===== src/rtl/etapa_if_pkg.sv =====
// Shared constants for the instruction-fetch stage: next-PC select codes,
// reset/flush values and the fetch FSM state encoding.
package etapa_if_pkg;

  localparam logic [1:0]  SEL_PC4  = 2'b00;
  localparam logic [1:0]  SEL_JUMP = 2'b01;
  localparam logic [1:0]  SEL_JR   = 2'b10;
  localparam logic [1:0]  SEL_ALT4 = 2'b11;

  localparam logic [31:0] NOP_WORD = 32'h0000_0000;
  localparam logic [31:0] RESET_PC = 32'h0000_0000;

  typedef enum logic [1:0] {
    ARRANQUE = 2'b00,
    CORRE    = 2'b01,
    ESPERA   = 2'b10
  } state_t;

endpackage


===== src/rtl/etapa_if_sumador_pc.sv =====
// Sequential-PC adder: PC + 4, wrapping naturally modulo 2^32.
module sumador_pc (
  input  logic [31:0] pc,
  output logic [31:0] pc4
);

  assign pc4 = pc + 32'd4;

endmodule


===== src/rtl/etapa_if.sv =====
// Instruction fetch stage with IF/ID pipeline register, redirect/flush
// handling and a three-state start/run/wait controller.
module etapa_if
  import etapa_if_pkg::*;
(
  input  logic        clk,
  input  logic        reset,
  input  logic [1:0]  SEL_DIR,
  input  logic        resetIF,
  input  logic        stall,
  input  logic [31:0] jr_addr,
  input  logic [31:0] imem_data,
  output logic [31:0] imem_addr,
  output logic        MEM_RD_I,
  output logic [31:0] pc4_if_id,
  output logic [31:0] instr_if_id,
  output logic [5:0]  opcode,
  output logic [5:0]  funct,
  output logic        valid_if_id,
  output logic [31:0] fetch_count
);

  state_t      state;
  logic [31:0] pc;
  logic [31:0] pc4;
  logic [31:0] next_pc;
  logic [31:0] jump_target;
  logic [31:0] jr_target;
  logic        redirect;
  logic        advance;
  logic        accept;

  sumador_pc u_sumador_pc (
    .pc  (pc),
    .pc4 (pc4)
  );

  // Redirect targets come from the instruction currently held in ID.
  assign jump_target = {pc4_if_id[31:28], instr_if_id[25:0], 2'b00};
  assign jr_target   = {jr_addr[31:2], 2'b00};

  always_comb begin
    next_pc  = pc4;
    redirect = 1'b0;
    case (SEL_DIR)
      SEL_JUMP: begin
        next_pc  = jump_target;
        redirect = 1'b1;
      end
      SEL_JR: begin
        next_pc  = jr_target;
        redirect = 1'b1;
      end
      default: ;
    endcase
  end

  // Stall outranks both redirect and flush, so the ID redirect re-issues later.
  assign advance = (state != ARRANQUE) && !stall;
  assign accept  = !resetIF && !redirect;

  assign imem_addr = pc;
  assign opcode    = instr_if_id[31:26];
  assign funct     = instr_if_id[5:0];

  always_ff @(posedge clk) begin
    if (reset) begin
      state       <= ARRANQUE;
      MEM_RD_I    <= 1'b1;
      pc          <= RESET_PC;
      pc4_if_id   <= 32'h0;
      instr_if_id <= NOP_WORD;
      valid_if_id <= 1'b0;
      fetch_count <= 32'h0;
    end else begin
      case (state)
        ARRANQUE: begin
          state    <= CORRE;
          MEM_RD_I <= 1'b0;
        end
        CORRE: begin
          if (stall) state <= ESPERA;
        end
        ESPERA: begin
          if (!stall) state <= CORRE;
        end
        default: begin
          state    <= ARRANQUE;
          MEM_RD_I <= 1'b1;
        end
      endcase

      if (advance) begin
        pc <= next_pc;
        if (accept) begin
          pc4_if_id   <= pc4;
          instr_if_id <= imem_data;
          valid_if_id <= 1'b1;
          fetch_count <= fetch_count + 32'd1;
        end else begin
          pc4_if_id   <= 32'h0;
          instr_if_id <= NOP_WORD;
          valid_if_id <= 1'b0;
        end
      end
    end
  end

endmodule


===== config.mk =====
export PLATFORM = asap7
export DESIGN_NAME = etapa_if
export DESIGN_NICKNAME = d
export VERILOG_FILES = /design/src/rtl/etapa_if_pkg.sv /design/src/rtl/etapa_if_sumador_pc.sv /design/src/rtl/etapa_if.sv
export SDC_FILE = /design/constraint.sdc
export NUM_CORES = 1
export LEC_CHECK = 0
export ABC_AREA = 1
export BUFFER_PORTS_ARGS = -buffer_cell BUFx2_ASAP7_75t_R
export CAP_MARGIN = 0
export CORE_MARGIN = 0.75
export CORE_UTILIZATION = 50
export CORNER = BC
export DETAILED_ROUTE_END_ITERATION = 10
export PLACE_DENSITY = 0.81
export SYNTH_ARGS = -nofsm -noshare
export SYNTH_HDL_FRONTEND = slang
export SYNTH_SLANG_ARGS = --single-unit

===== constraint.sdc =====
# times in ps, capacitances in fF
create_clock -name clk -period 201 [get_ports clk]
set_input_delay 40.2 -clock clk [delete_from_list [all_inputs] [get_ports clk]]
set_output_delay 40.2 -clock clk [all_outputs]
set_load 10 [all_outputs]

==> load_flow_metrics.sql, run 1 <==
INSERT INTO impl_metrics (metric_group, metric, value, unit) VALUES
('run_status', 'run_status', 'complete, but fails checks', ''),
('run_status', 'violations_in_the_final_reports', 'setup timing', ''),
('die', 'core.rowCount', '54', ''),
('synth', 'postSynth.topFlopCell', 'DFFHQNx1', ''),
('clock_network', 'cts.clk_slew.worst_paths', '13', 'ps'),
('min_path', 'worst_min_path_class', 'in2reg', ''),
('synth', 'synth.cell_area', '111', 'µm²'),
('sta', 'worst-slew-pin-transition', '108', 'ps'),
('synth', 'postSynthRegisterBits', '128', ''),
('critical_path', 'worst-setup-path-type', 'reg2reg', ''),
('synth', 'most_common_cell_in_the_synthesized_netlist', 'INVx1', ''),
('clock_network', 'tritoncts', 'built', ''),
('sta', 'setup_viol', '2', ''),
('global_route', 'total_congestion_overflow_after_global_routing', '0', ''),
('pwr', 'seq_power_share', '38.0', '%'),
('detailed_routing', 'routed_wirelength', '2530', 'µm'),
('critical_path', 'critPathCaptureType', 'flip-flop', ''),
('pwr', 'switching_share', '27.8', '%'),
('pwr', 'power.static_leakage', '0.0898', 'µW'),
('detailed_routing', 'detail_route.iter0.violations', '166', ''),
('clock_network', 'clockRootBuffer', 'BUFx4', ''),
('synth', 'share_of_the_synthesized_area_in_compound_gates_ao_oa_aoi_oai', '22.3', '%'),
('synth', 'synth.top_cells.by_count', '148 x INVx1, 128 x DFFHQNx1, 103 x NAND2x1, 73 x NOR2x1, 60 x AND2x2', ''),
('job', 'timing.max_cap.violations', '0', ''),
('synth', 'synth_adder_area_share', '0', '%'),
('critical_path', 'path_common_cell', 'AND2x2', ''),
('finish', 'layout.nets', '1229', ''),
('critical_path', 'critPathTopFamily', 'simple AND/OR/NAND/NOR gates', ''),
('global_route', 'largest_net_degree_at_the_start_of_global_routing', '60', ''),
('critical_path', 'crit_slowest_cell', 'AO32x1', ''),
('synth', 'ys_types', '34', ''),
('synth', 'post-synth-top-area-fraction', '33.7', '%'),
('global_route', 'grt_pass1_vias', '8190', ''),
('pwr', 'switching_power', '754', 'µW'),
('critical_path', 'worstPathBufferInverterCount', '2', ''),
('detailed_routing', 'drtAntennaViolNets', '0', ''),
('pwr', 'share_clk_of_total_power', '43.2', '%'),
('detailed_routing', 'drt_drc_violations_left', '0', ''),
('die', 'initial_standard_cell_utilization_of_the_core', '51.2', '%'),
('critical_path', 'critPathRequiredTime', '257', 'ps'),
('synth', 'synth_top_cells_by_area', 'DFFHQNx1 34%, NAND2x1 8.1%, AOI21x1 5.9%, INVx1 5.8%, NOR2x1 5.8%', ''),
('pwr', 'pwr-share-comb', '18.7', '%'),
('place', 'place.detailed.hpwl', '1950', 'µm'),
('die', 'io-pin-count', '212', ''),
('pwr', 'power.total', '2710', 'µW'),
('clock_network', 'clkLatencyLatePin', '63', 'ps'),
('global_route', 'grt_pass1_wl', '3930', 'µm'),
('global_route', 'grtUsageTotal', '11.6', '%'),
('clock_network', 'clockBufferDepth', '2', ''),
('finish', 'fraction_of_layout_instances_using_a_drive_strength_above_1', '40.3', '%'),
('synth', 'yosys.area_share.xor_xnor', '2.34', '%'),
('die', 'die_outline_area', '268', 'µm²'),
('sta', 'layout_worst_path_cycle_share', '102', '%'),
('sta', 'final-hold-violation-count', '0', ''),
('detailed_routing', 'detailroute.via_count', '8671', ''),
('detailed_routing', 'drt-vias-per-instance', '6.78', ''),
('sta', 'fin_ws', '-4.24', 'ps'),
('pwr', 'power_density', '19500', 'mW/mm²'),
('synth', 'synth_comb_area_leader', 'simple AND/OR/NAND/NOR gates', ''),
('synth', 'synthesized_area_per_cell', '0.122', 'µm²'),
('critical_path', 'timing.critical_path.slowest_cell_delay', '43', 'ps'),
('finish', 'flow.area_growth_from_synthesis', '25.4', '%'),
('sta', 'finClkSkew', '4.55', 'ps'),
('finish', 'diodes', '0', ''),
('die', 'die_height', '16.4', 'µm'),
('clock_network', 'cts.sinks', '128', ''),
('synth', 'synth_simple_gate_area_share', '31.0', '%'),
('place', 'worst_setup_timing_slack_at_the_placement_stage', '0.266', 'ps'),
('synth', 'post-synth-top-area-cell', 'DFFHQNx1', ''),
('critical_path', 'worst_setup_path_start_kind', 'flip-flop', ''),
('synth', 'ys_warnings', '1', '');
==> layer usage <==
layer  GRT usage [%]  wire length [µm]  vias to the layer above
M1                 -                 -                     3425
M2              25.2               887                     4562
M3              23.0              1240                      546
M4              4.70               290                      138
M5              3.71               115                        0
M6                 0                 0                        0
M7                 0                 0                        -
==> sequential cells by signal, summed over array words and instances, names as in the netlist <==
signal / flops
state: 2
fetch_count: 32
valid_if_id: 1
pc4_if_id: 30
instr_if_id: 32
MEM_RD_I: 1
imem_addr: 30
==> cell families (layout without fill, tap and decap cells) <==
family | count (synthesis) | in the layout
XOR/XNOR | 16 | 16
buffers and inverters | 216 | 476
AO/OA/AOI/OAI | 206 | 206
other | 1 | 4
flip-flops | 128 | 128
AND/OR/NAND/NOR | 340 | 340
==> power by group through the flow <==
stage	Sequential, µW	Combinational (µW)	Clock [µW]
floorplan	1060	367	0
CTS	1030	493	1180
global route	1030	523	1210
global placement	1060	475	0
finish	1030	507	1170
detailed placement	1060	478	0
==> cell type report <==
cell class	instances	area (µm²)
Inverter	152	6.82
Tap cell	108	3.15
Multi-Input combinational cell	562	61.6
Sequential cell	128	37.4
Clock inverter	5	0.394
Fill cell	1076	77.6
Clock buffer	25	5.38
Timing Repair Buffer	294	24.0
Tie cell	4	0.175
==> placed cells by master, fill, tap and decap left out, types with 10 or more instances in the layout <==
| cell | synthesis | final |
|---|---|---|
| AND2x2 | 60 | 60 |
| AND3x1 | 25 | 25 |
| AO21x1 | 29 | 29 |
| AO32x1 | 36 | 36 |
| AOI21x1 | 56 | 56 |
| AOI221x1 | 15 | 15 |
| BUFx10 | 0 | 17 |
| BUFx2 | 55 | 197 |
| BUFx3 | 5 | 78 |
| BUFx6f | 3 | 18 |
| DFFHQNx1 | 128 | 123 |
| INVx1 | 148 | 141 |
| INVx2 | 4 | 10 |
| NAND2x1 | 103 | 102 |
| NAND3x1 | 38 | 38 |
| NOR2x1 | 73 | 73 |
| NOR2x2 | 11 | 11 |
| OA21x2 | 25 | 25 |
| OAI21x1 | 26 | 26 |
| OR2x2 | 12 | 12 |
| XOR2x2 | 14 | 14 |
==> through the flow <==
step	util [%]	hold slack [ps]	area (µm²)	std cells
3_3_place_gp	60.0	35.3	130	1218
3_5_place_dp	60.0	35.6	130	1218
6_report	64.2	6.85	139	1278
2_1_floorplan	-	34.1	111	910
5_1_grt	64.2	3.91	139	1278
4_1_cts	63.4	5.17	137	1265
==> repair_timing <==
action                                 4_1_cts  5_1_grt
setup buffers                                2       13
hold buffers                                15        0
gates resized for setup                     17       31
endpoints found under the hold margin       15        0
setup endpoints to repair                   10       59
pin swaps                                    0        4
==> worst reg2reg max path, stage by stage (launching register included) <==
cell and delay, ps:
DFFHQNx1 40, AND2x2 23, NOR2x2 14, INVx2 14, BUFx6f 21, AO32x1 72
AND2x2 16
==> final timing paths <==
path                    from              end  slack [ps]  depth (start not counted)
setup / recovery    state[1]  instr_if_id[15]          -4                          6
setup reg to reg    state[1]  instr_if_id[15]          -4                          6
hold reg to reg     MEM_RD_I         MEM_RD_I          36                          1
hold / removal    jr_addr[7]     imem_addr[7]           7                          3
No activity file was read; power rests on OpenSTA's default activity.
==> run 2, diff against run 1 <==
--- a/config.mk
+++ b/config.mk
@@ -13,6 +13,7 @@
 export CORNER = BC
 export DETAILED_ROUTE_END_ITERATION = 10
 export PLACE_DENSITY = 0.81
+export REMOVE_ABC_BUFFERS = 1
 export SYNTH_ARGS = -nofsm -noshare
 export SYNTH_HDL_FRONTEND = slang
 export SYNTH_SLANG_ARGS = --single-unit
==> load_flow_metrics.sql, run 2 (synthesis results as in run 1) <==
INSERT INTO impl_metrics (metric_group, metric, value, unit) VALUES
('sta', 'final-hold-violation-count', '0', ''),
('sta', 'grt_setup_unrepaired', 'true', ''),
('global_route', 'grtUsageTotal', '11.6', '%'),
('place', 'worst_setup_timing_slack_at_the_placement_stage', '0.655', 'ps'),
('sta', 'finClkSkew', '4.80', 'ps'),
('pwr', 'power_density', '19700', 'mW/mm²'),
('critical_path', 'critPathRequiredTime', '161', 'ps'),
('die', 'chipWidth', '16.4', 'µm'),
('finish', 'leading_cell_type_in_the_layout_fill_and_taps_excluded', 'BUFx2', ''),
('detailed_routing', 'avgRoutedWirePerCell', '1.98', 'µm'),
('detailed_routing', 'drt_drc_violations_left', '0', ''),
('global_route', 'grt_pass1_vias', '8429', ''),
('sta', 'layout_worst_path_cycle_share', '96.9', '%'),
('finish', 'fin_util', '64.2', '%'),
('global_route', 'largest_net_degree_at_the_start_of_global_routing', '49', ''),
('die', 'die_height', '16.4', 'µm'),
('clock_network', 'clockBufferDepth', '2', ''),
('pwr', 'vdd.ir_drop.worst', '0.00928', 'V'),
('job', 'timing.max_cap.violations', '0', ''),
('detailed_routing', 'drt-vias-per-instance', '6.82', ''),
('finish', 'top_regs', 'fetch_count (32), instr_if_id (32)', ''),
('run_status', 'run_status', 'finished clean', ''),
('min_path', 'worst_min_path_class', 'in2reg', ''),
('critical_path', 'critPathCaptureType', 'output pin', ''),
('pwr', 'power.static_leakage', '0.0894', 'µW'),
('clock_network', 'cts.clk_slew.worst_paths', '11', 'ps'),
('clock_network', 'h-tree-depth', '4', ''),
('die', 'coreArea', '217', 'µm²'),
('place', 'io_buffer_count', '205', ''),
('finish', 'final_cell_mix', '204 x BUFx2, 144 x INVx1, 124 x DFFHQNx1', ''),
('sta', 'worst-slew-pin-transition', '79.6', 'ps'),
('die', 'core.rowCount', '54', ''),
('clock_network', 'clockRootBuffer', 'BUFx4', ''),
('die', 'die_outline_area', '268', 'µm²'),
('critical_path', 'worst_setup_path_start_kind', 'flip-flop', ''),
('finish', 'fraction_of_layout_instances_using_a_drive_strength_above_1', '40.1', '%'),
('finish', 'instances_no_fill', '1282', ''),
('clock_network', 'tritoncts', 'built', ''),
('sta', 'drv_slew', '0', ''),
('clock_network', 'cts.sinks', '128', ''),
('finish', 'layout.nets', '1231', ''),
('die', 'io-pin-count', '212', ''),
('sta', 'fin_setup_tns', '0', 'ps'),
('sta', 'setup_viol', '0', ''),
('place', 'place_congestion', '0.585', ''),
('place', 'place.detailed.hpwl', '1940', 'µm'),
('detailed_routing', 'detail_route.iter0.violations', '130', ''),
('sta', 'timing.max_slew.rel_slack', '75.1', '%'),
('critical_path', 'crit_path_max_fanout', '2', ''),
('sta', 'fmax', '5130', 'MHz'),
('finish', 'final-seq-area', '37.4', 'µm²'),
('critical_path', 'worst-setup-path-type', 'reg2out', ''),
('finish', 'n_fill_cell', '1151', ''),
('place', 'place_inst', '1227', ''),
('global_route', 'total_congestion_overflow_after_global_routing', '0', ''),
('finish', 'diodes', '0', ''),
('clock_network', 'clkLatencyLatePin', '62', 'ps'),
('sta', 'post-route-min-period', '195', 'ps'),
('clock_network', 'cts_made_buffers', '17', ''),
('detailed_routing', 'detailroute.via_count', '8746', ''),
('die', 'initial_standard_cell_utilization_of_the_core', '51.2', '%'),
('detailed_routing', 'routed_wirelength', '2540', 'µm'),
('sta', 'fin_ws', '6.19', 'ps'),
('finish', 'flow.area_growth_from_synthesis', '25.4', '%'),
('critical_path', 'worst_ep_arrival_time', '155', 'ps'),
('detailed_routing', 'drt_pass1_iterations', '4', ''),
('detailed_routing', 'drtAntennaViolNets', '0', ''),
('global_route', 'grt_pass1_wl', '4000', 'µm'),
('finish', 'multiInputGateArea', '61.6', 'µm²');
## run 2: changes by cell type in the layout (fill, tap and decap cells not counted), sizes merged
| cell | previous run | this run |
|---|---|---|
| INV | 157 | 156 |
| BUF | 319 | 324 |
## run 2: routing by layer
metal	GRT usage, %	up-vias	routed length, µm
M1	-	3431	-
M2	25.9	4597	894
M3	23.6	591	1230
M4	4.06	127	318
M5	2.96	0	99
M6	0	0	0
M7	0	-	0
## run 2: final timing paths
path                     start            end  slack, ps  cells past startpoint
setup / recovery  imem_addr[3]   imem_addr[3]          6                      3
hold / removal     jr_addr[31]  imem_addr[31]          7                      4
setup reg to reg  imem_addr[2]  pc4_if_id[16]          6                      8
hold reg to reg       MEM_RD_I       MEM_RD_I         35                      1
## run 2: timing repair
item | CTS | global route
setup buffers | 4 | 4
hold buffers | 15 | 0
setup endpoints to repair | 9 | 26
hold endpoints to repair | 15 | 0
resized for setup | 8 | 22
## run 2: stage by stage
step | area (µm²) | hold WS (ps) | total power [µW]
global placement | 131 | 35.0 | 1550
global route | 139 | 4.93 | 2800
detailed placement | 131 | 35.0 | 1550
CTS | 138 | 5.62 | 2750
finish | 139 | 7.22 | 2740
floorplan | 106 | 34.1 | 1410
## run 2: critical path, cell delays in order (launching register included)
cell	delay, ps
DFFHQNx1	44
BUFx3	19
INVx1	8
BUFx3	22
## run 2: layout make-up
type / count / share of cell area, %
tap: 108 / 2.27
timing repair buffer: 296 / 17.2
multi-input combinational: 562 / 44.3
clock inverter: 4 / 0.231
sequential: 128 / 26.9
inverter: 152 / 4.87
tie: 4 / 0.126
clock buffer: 28 / 4.08
## run 2: report_power, final
| group | internal, µW | total [µW] | switching [µW] |
|---|---|---|---|
| logic | 188 | 506 | 318 |
| clock network | 793 | 1210 | 414 |
| registers | 1010 | 1030 | 25.1 |
| total | 1990 | 2740 | 758 |
